$ cat src/rtl/iter_addsub.sv
// Multi-cycle add/subtract unit: ripples CHUNK bits per clock, LSB chunk first,
// carrying the carry/borrow between chunks in a flop. Valid/ready on both sides.
module iter_addsub #(
  parameter int WIDTH = 32,
  parameter int CHUNK = 8
) (
  input  logic             clk,
  input  logic             rst,
  input  logic             in_valid,
  output logic             in_ready,
  input  logic [WIDTH-1:0] a,
  input  logic [WIDTH-1:0] b,
  input  logic             op,
  input  logic             cb_in,
  output logic             out_valid,
  input  logic             out_ready,
  output logic [WIDTH-1:0] result,
  output logic             cb_out,
  output logic             zero,
  output logic             neg,
  output logic             ovf
);

  localparam int NCHUNK = WIDTH / CHUNK;
  localparam int IDX_W  = (NCHUNK > 1) ? $clog2(NCHUNK) : 1;
  localparam logic [WIDTH-1:0] CHUNK_MASK = {WIDTH{1'b1}} >> (WIDTH - CHUNK);
  localparam logic [IDX_W-1:0] LAST_IDX   = IDX_W'(NCHUNK - 1);

  if (WIDTH < 2 || CHUNK < 1 || CHUNK > WIDTH || (WIDTH % CHUNK) != 0) begin : g_bad_params
    $error("iter_addsub: need WIDTH >= 2, 1 <= CHUNK <= WIDTH, WIDTH %% CHUNK == 0");
  end

  typedef enum logic [1:0] {
    IDLE = 2'd0,
    BUSY = 2'd1,
    DONE = 2'd2
  } state_t;

  state_t           state_q;
  logic [WIDTH-1:0] a_q, b_q;
  logic             op_q;
  logic             carry_q;
  logic [IDX_W-1:0] idx_q;
  logic [WIDTH-1:0] result_q;
  logic             cb_out_q, zero_q, neg_q, ovf_q;
  logic             in_ready_q, out_valid_q;

  // Chunk datapath: select the current slice, ripple through it, merge it back.
  int unsigned      base;
  logic [WIDTH-1:0] a_shift, b_shift;
  logic [CHUNK-1:0] a_chunk, b_chunk, sum_chunk;
  logic             ripple;
  logic             carry_d;
  logic [WIDTH-1:0] result_d;
  logic             zero_d, neg_d, ovf_d;

  always_comb begin
    // NOTE: every variable gets a default before any conditional or loop
    // assignment, so no path through this block can infer a latch.
    base      = int'(idx_q) * CHUNK;
    a_shift   = a_q >> base;
    b_shift   = b_q >> base;
    a_chunk   = a_shift[CHUNK-1:0];
    b_chunk   = b_shift[CHUNK-1:0];
    sum_chunk = '0;
    // NOTE: blocking assignments here on purpose -- ripple must carry each
    // bit's result into the next loop iteration within the same evaluation.
    ripple    = carry_q;
    for (int i = 0; i < CHUNK; i++) begin
      sum_chunk[i] = a_chunk[i] ^ b_chunk[i] ^ ripple;
      if (op_q) begin
        ripple = (a_chunk[i] & b_chunk[i]) | (ripple & (a_chunk[i] ^ b_chunk[i]));
      end else begin
        ripple = (~a_chunk[i] & b_chunk[i]) | (~(a_chunk[i] ^ b_chunk[i]) & ripple);
      end
    end
    carry_d  = ripple;
    result_d = (result_q & ~(CHUNK_MASK << base)) | (WIDTH'(sum_chunk) << base);

    // Flags only matter on the last chunk, when result_d is the full answer.
    zero_d = (result_d == '0);
    neg_d  = result_d[WIDTH-1];
    if (op_q) begin
      ovf_d = (a_q[WIDTH-1] == b_q[WIDTH-1]) && (result_d[WIDTH-1] != a_q[WIDTH-1]);
    end else begin
      ovf_d = (a_q[WIDTH-1] != b_q[WIDTH-1]) && (result_d[WIDTH-1] != a_q[WIDTH-1]);
    end
  end

  // NOTE: state is updated only with non-blocking assignments, so every flop
  // samples the pre-edge value of every other flop regardless of ordering.
  always_ff @(posedge clk or posedge rst) begin
    if (rst) begin
      state_q     <= IDLE;
      a_q         <= '0;
      b_q         <= '0;
      op_q        <= 1'b0;
      carry_q     <= 1'b0;
      idx_q       <= '0;
      result_q    <= '0;
      cb_out_q    <= 1'b0;
      zero_q      <= 1'b0;
      neg_q       <= 1'b0;
      ovf_q       <= 1'b0;
      in_ready_q  <= 1'b1;
      out_valid_q <= 1'b0;
    end else begin
      case (state_q)
        IDLE: begin
          if (in_valid && in_ready_q) begin
            a_q        <= a;
            b_q        <= b;
            op_q       <= op;
            carry_q    <= cb_in;
            idx_q      <= '0;
            in_ready_q <= 1'b0;
            state_q    <= BUSY;
          end
        end
        BUSY: begin
          result_q <= result_d;
          carry_q  <= carry_d;
          idx_q    <= idx_q + IDX_W'(1);
          if (idx_q == LAST_IDX) begin
            idx_q       <= '0;
            cb_out_q    <= carry_d;
            zero_q      <= zero_d;
            neg_q       <= neg_d;
            ovf_q       <= ovf_d;
            out_valid_q <= 1'b1;
            state_q     <= DONE;
          end
        end
        DONE: begin
          // Result and flags stay put under backpressure; no new op until IDLE.
          if (out_ready) begin
            out_valid_q <= 1'b0;
            in_ready_q  <= 1'b1;
            state_q     <= IDLE;
          end
        end
        default: begin
          out_valid_q <= 1'b0;
          in_ready_q  <= 1'b1;
          state_q     <= IDLE;
        end
      endcase
    end
  end

  assign in_ready  = in_ready_q;
  assign out_valid = out_valid_q;
  assign result    = result_q;
  assign cb_out    = cb_out_q;
  assign zero      = zero_q;
  assign neg       = neg_q;
  assign ovf       = ovf_q;

endmodule

$ cat config.mk
export PLATFORM = ihp-sg13g2
export DESIGN_NAME = iter_addsub
export DESIGN_NICKNAME = d
export VERILOG_FILES = /design/src/rtl/iter_addsub.sv
export SDC_FILE = /design/constraint.sdc
export NUM_CORES = 1
export LEC_CHECK = 0
export BUFFER_PORTS_ARGS = -buffer_cell sg13g2_buf_2
export CORE_UTILIZATION = 32
export CTS_CLUSTER_SIZE = 4
export DETAILED_ROUTE_END_ITERATION = 16
export PLACE_DENSITY = 0.59
export SETUP_SLACK_MARGIN = 0.02
export SLEW_MARGIN = 20
export SYNTH_ARGS = -nofsm -noshare
export SYNTH_HDL_FRONTEND = slang
export SYNTH_SLANG_ARGS = --single-unit
$ cat constraint.sdc
create_clock -name clk -period 6.61 [get_ports clk]
set_clock_uncertainty 0.15 [all_clocks]
set_input_delay 0.3305 -clock clk [delete_from_list [all_inputs] [get_ports clk]]
set_output_delay 0.3305 -clock clk [all_outputs]
set_load 0.03 [all_outputs]
==> flow_summary.json, run 1 <==
{
  "status": "complete, but fails checks",
  "violations": "fanout limit",
  "vias": 3870,
  "path_cells": "buf_1 > buf_1 > mux4_1 > xnor2_1 > nor2_1 > inv_1 > nand4_1 > nand4_1 > or3_1 > xnor2_1 > mux2_1",
  "port_buffers": 107,
  "synth_top_area_share": 0.530,
  "grtUsageTotal": 0.0594,
  "routed_wl_um": 19600,
  "critPathKind": "flop to flop",
  "rsz0062_at_grt": "false",
  "reg2reg_from": "idx_q[0]",
  "place_congestion": 0.528,
  "min_from": "b[5]",
  "nets": 671,
  "cpPeakStageDelay_ns": 0.36,
  "area.growth.synth_to_final_pct": 17.4,
  "worstMarginPinSlew_ns": 0.358,
  "dieWidth_um": 212,
  "r2r_end": "result[7]",
  "postCtsSetupBuffers": 0,
  "netlist_top_cells_area": "dfrbpq_1 (53%), mux2_1 (17%), mux4_1 (6.1%), xnor2_1 (2.2%), o21ai_1 (2.1%)",
  "grt_pass1_wl_um": 30000,
  "clk_pin_slew_worst_paths_ns": 0.03,
  "grt-ovfl-total": 0,
  "maxSlewHeadroom": 0.857,
  "cts_buffer_depth": 2,
  "synth.distinct_cells": 31,
  "wl_per_cell_um": 32.5,
  "insertedDiodeCount": 0,
  "cts_root_buffer": "buf_8",
  "postCtsHoldBufs": 0,
  "drt_iter0_markers": 164,
  "synth_nets": 533,
  "cp_max_fo": 7,
  "max_freq_mhz": 345,
  "yosysTopAreaCell": "dfrbpq_1",
  "die_y_um": 212,
  "synth_ff_type": "dfrbpq_1",
  "fin_area_um2": 11700,
  "cts_tree": "done",
  "die_area_um2": 44800,
  "required_ns": 6.65,
  "arrival_ns": 2.93,
  "final.fill_count": 1882,
  "synth_seq_area_share": 0.530,
  "syn_avg_cell_area_um2": 21.5,
  "crit_path_end_kind": "flop",
  "rows": 46,
  "slowest_stage": "buf_1",
  "reg2regPathDepth": 11,
  "drive_above_1_share": 0.209,
  "hold_path_class": "input port to flop",
  "io_pins": 108,
  "metal3_length_um": 9560,
  "netlist_area_um2": 9980,
  "hold_depth": 2,
  "dpl_cell_area_um2": 10900,
  "grt_start_max_net_pins": 17,
  "ys_ff_latch": 108,
  "cts.sinks": 108,
  "dp.final_hpwl_um": 15700,
  "cp-start-kind": "flop",
  "post_cts_resized": 0,
  "firstDrtPassIters": 4,
  "antenna_found_initial": 0,
  "well_tap_count": 0,
  "synthCells": 463,
  "r2r_setup_slack_ns": 3.71,
  "whs_endpoint": "b_q[5]",
  "route.metal4.wl_um": 252,
  "max-cap-violations": 0,
  "finalCriticalPeriod_ns": 2.90,
  "setup_viol_count_final": 0,
  "drv_fanout": 1,
  "metal2_length_um": 9800,
  "fin_crit_sh": 0.438,
  "viasPerCell": 6.42,
  "initial_core_util": 0.326,
  "clock_latency_ns": 0.30,
  "setup_tns_ns": 0,
  "hold_viol": 0,
  "mostFrequentLayoutCell": "dfrbpq_1",
  "cts_made_buffers": 17,
  "ys_warn_count": 1,
  "final_cell_mix": "dfrbpq_1 (108), buf_2 (107), mux2_1 (94), buf_1 (43), nor2_1 (24)",
  "slew_violations": 0,
  "cts.htree.levels": 4,
  "core_um2": 30600,
  "grt_pass1_vias": 4233,
  "ant_nets": 0,
  "drc_errors": 0
}
-- metal layers --
layer / global-route usage / share of wire
Metal2: 0.136 / 0.50
Metal3: 0.104 / 0.49
Metal4: 0 / 0.013
Metal5: 0 / 0
-- cells by family after synthesis --
kind of cell | after synthesis | synth area share
compound gates | 63 | 0.0638
buf+inv | 50 | 0.0426
xor+xnor | 24 | 0.0349
mux | 110 | 0.232
flops | 108 | 0.530
simple gates | 108 | 0.0964
-- metrics by stage --
stage / setup WS (ns) / util / hold slack [ns] / cells
after global routing: 3.47 / 0.382 / 0.0422 / 603
after floorplan: 4.07 / - / 0.132 / 463
after detailed placement: 3.70 / 0.357 / 0.138 / 582
final: 3.71 / 0.382 / 0.0726 / 603
after CTS: 3.70 / 0.382 / 0.0483 / 603
after global placement: 3.83 / 0.357 / 0.136 / 582
-- cell usage after synthesis, types with 2 or more instances --
library cell,number
nor3_1,7
and2_1,8
or3_1,4
buf_2,2
nand2_1,21
xor2_1,9
nand2b_1,8
nor2_1,24
nand3_1,10
nand4_1,13
a21oi_1,18
mux4_1,16
mux2_1,94
inv_1,19
xnor2_1,15
nor2b_1,2
dfrbpq_1,108
a22oi_1,13
a21o_1,4
buf_4,3
nor4_1,7
a221oi_1,4
buf_1,23
buf_8,2
o21ai_1,23
-- flip-flops by register name, indices dropped and copies added (netlist names) --
register,flops
cb_out,1
zero,1
a_q,32
result,32
neg,1
in_ready,1
idx_q,2
op_q,1
out_valid,1
b_q,32
ovf,1
carry_q,1
state_q,2
-- critical path, delay by kind of cell, from the launching register on --
kind / cells / cell delay [ns]
xor gates and xnor gates: 2 / 0.33
DFF: 1 / 0.29
muxes: 2 / 0.51
buffers and inverters: 3 / 0.77
and+or+nand+nor: 4 / 0.73
-- worst max path at each step --
stage	from	to	slack, ns
2_1_floorplan	rst	a_q[0]	4.07
3_3_place_gp	idx_q[0]	zero	3.83
3_5_place_dp	idx_q[0]	result[7]	3.70
4_1_cts	idx_q[0]	result[7]	3.70
5_1_grt	idx_q[0]	result[23]	3.47
6_report	idx_q[0]	result[7]	3.71
-- area by class of cell --
class / count / area, um2 / share of cell area
clock inverters: 4 / 21.8 / 0.00186
inverters: 19 / 103 / 0.00883
flip-flops and latches: 108 / 5290 / 0.452
multi-input cells: 305 / 4260 / 0.364
clock buffers: 17 / 749 / 0.0640
repair buffers: 150 / 1280 / 0.110
Power of run 1 is not shown: default switching activity piles up to over one toggle a cycle in this logic, so the estimate is an artifact.
==> run 2, diff against run 1 <==
--- a/config.mk
+++ b/config.mk
@@ -9,7 +9,7 @@
 export CORE_UTILIZATION = 32
 export CTS_CLUSTER_SIZE = 4
 export DETAILED_ROUTE_END_ITERATION = 16
-export PLACE_DENSITY = 0.59
+export PLACE_DENSITY = 0.61
 export SETUP_SLACK_MARGIN = 0.02
 export SLEW_MARGIN = 20
 export SYNTH_ARGS = -nofsm -noshare
==> constraint.sdc (replaced) <==
create_clock -name clk -period 2.35 [get_ports clk]
set_clock_uncertainty 0.15 [all_clocks]
set_input_delay 0.1175 -clock clk [delete_from_list [all_inputs] [get_ports clk]]
set_output_delay 0.1175 -clock clk [all_outputs]
set_load 0.03 [all_outputs]
==> flow_summary.json, run 2 (synthesized netlist as in run 1, its figures left out) <==
{
  "finalCriticalPeriod_ns": 2.18,
  "initial_core_util": 0.326,
  "well_tap_count": 0,
  "setup_viol_count_final": 0,
  "cp_max_fo": 7,
  "r2r_setup_slack_ns": 0.17,
  "cts_buffer_depth": 2,
  "cts_made_buffers": 17,
  "required_ns": 2.38,
  "max_freq_mhz": 459,
  "dieWidth_um": 212,
  "drv_fanout": 1,
  "slew_violations": 0,
  "cts.sinks": 108,
  "firstDrtPassIters": 4,
  "clock_latency_ns": 0.31,
  "grt_pass1_wl_um": 32600,
  "critPathLaunch": "idx_q[0]",
  "grtUsageTotal": 0.0635,
  "dp.final_hpwl_um": 16300,
  "path_cells": "mux4_1 > a21oi_1 > a22oi_1 > o21ai_1 > a21oi_2 > buf_1 > nand4_1 > nand4_1 > or3_1 > xnor2_1 > buf_2 > mux2_1",
  "fin_area_um2": 13200,
  "path_buf_inv": 2,
  "antenna_found_initial": 0,
  "nets": 778,
  "grt_start_max_net_pins": 17,
  "io_pins": 108,
  "port_buffers": 107,
  "core_um2": 30600,
  "area.growth.synth_to_final_pct": 32.5,
  "maxSlewHeadroom": 0.860,
  "cpPeakStageDelay_ns": 0.31,
  "r2r_end": "result[23]",
  "max-cap-violations": 0,
  "reg2regPathDepth": 12,
  "mostFrequentLayoutCell": "buf_2",
  "dpl_cell_area_um2": 11100,
  "crit_path_frequent_cell": "nand4_1",
  "vias": 4263,
  "drive_above_1_share": 0.208,
  "rows": 46,
  "routed_wl_um": 21000,
  "grt_pass1_vias": 4646,
  "cts.htree.levels": 4,
  "critPathTopFamily": "compound AO/OA/AOI/OAI gates",
  "status": "complete, but fails checks",
  "fin_crit_sh": 0.927,
  "die_y_um": 212,
  "crit_path_end_kind": "flop",
  "drt_iter0_markers": 187,
  "violations": "fanout limit",
  "ant_nets": 0,
  "hold_path_class": "input port to asynchronous set/reset pin",
  "insertedDiodeCount": 0,
  "reg2reg_from": "idx_q[0]",
  "slowest_stage": "mux4_1",
  "place_congestion": 0.541,
  "grt-ovfl-total": 0,
  "worstMarginPinSlew_ns": 0.351,
  "final_cell_mix": "buf_2 (117), dfrbpq_1 (106), mux2_1 (94), dlygate4sd3_1 (69), buf_1 (66)",
  "rsz0062_at_grt": "false",
  "cts_root_buffer": "buf_8",
  "viasPerCell": 6.00,
  "critPathKind": "flop to flop",
  "cts_tree": "done",
  "drc_errors": 0,
  "die_area_um2": 44800,
  "clk_pin_slew_worst_paths_ns": 0.03,
  "arrival_ns": 2.21,
  "cp-start-kind": "flop",
  "hold_viol": 0,
  "wl_per_cell_um": 29.6
}
==> run 2: changes by cell type in the layout (fill, tap and decap cells not counted), moves of 2 or more <==
cell	previous run	this run
buf_8	1	4
dfrbpq_1	108	106
buf_2	107	117
buf_1	43	66
dfrbpq_2	0	2
dlygate4sd3_1	0	69
buf_4	0	2
==> run 2: worst max path at each step <==
stage | end | slack (ns) | cells after the start
2_1_floorplan | result[7] | 0.19 | 13
3_3_place_gp | zero | 0.08 | 11
3_5_place_dp | zero | -0.05 | 11
4_1_cts | zero | 0.009 | 12
5_1_grt | result[23] | 0.004 | 12
6_report | result[23] | 0.17 | 12
==> run 2: repair_timing <==
item	CTS	global route
endpoints found under the setup margin	10	17
pin swaps	0	8
endpoints found under the hold margin	69	0
setup buffers	0	18
resized for setup	2	13
gates cloned	0	0
hold buffers	69	0
==> run 2: routing by layer <==
layer   share of wire  routed length [um]  global-route usage  up-vias
Metal2           0.53               11100               0.154     1939
Metal1              -                   -                   -     2260
Metal4          0.014                 294            0.000395        2
Metal3           0.46                9630               0.105       62
Metal5       0.000048                   1                   0        -
==> run 2: final cells by class <==
cell class / count / area (um2)
Clock buffer: 17 / 749
Clock inverter: 4 / 21.8
Fill cell: 1776 / 17400
Inverter: 19 / 105
Multi-Input combinational cell: 305 / 4290
Sequential cell: 108 / 5290
Timing Repair Buffer: 257 / 2770
==> run 2: worst min-delay path: cells and delay by family <==
kind	cells	cell delay, ns
buf+inv	3	0.30
==> run 2: per-stage QoR <==
step | hold WS [ns] | setup WS (ns) | util | std cells | TNS (ns)
2_1_floorplan | 0.0988 | 0.186 | - | 463 | 0
3_5_place_dp | 0.149 | -0.0504 | 0.363 | 602 | -0.0532
4_1_cts | 0.114 | 0.00912 | 0.425 | 692 | 0
6_report | 0.101 | 0.171 | 0.432 | 710 | 0
5_1_grt | 0.114 | 0.00352 | 0.432 | 710 | 0
3_3_place_gp | 0.139 | 0.0793 | 0.363 | 602 | 0
Power of run 2 is left out for the same reason.
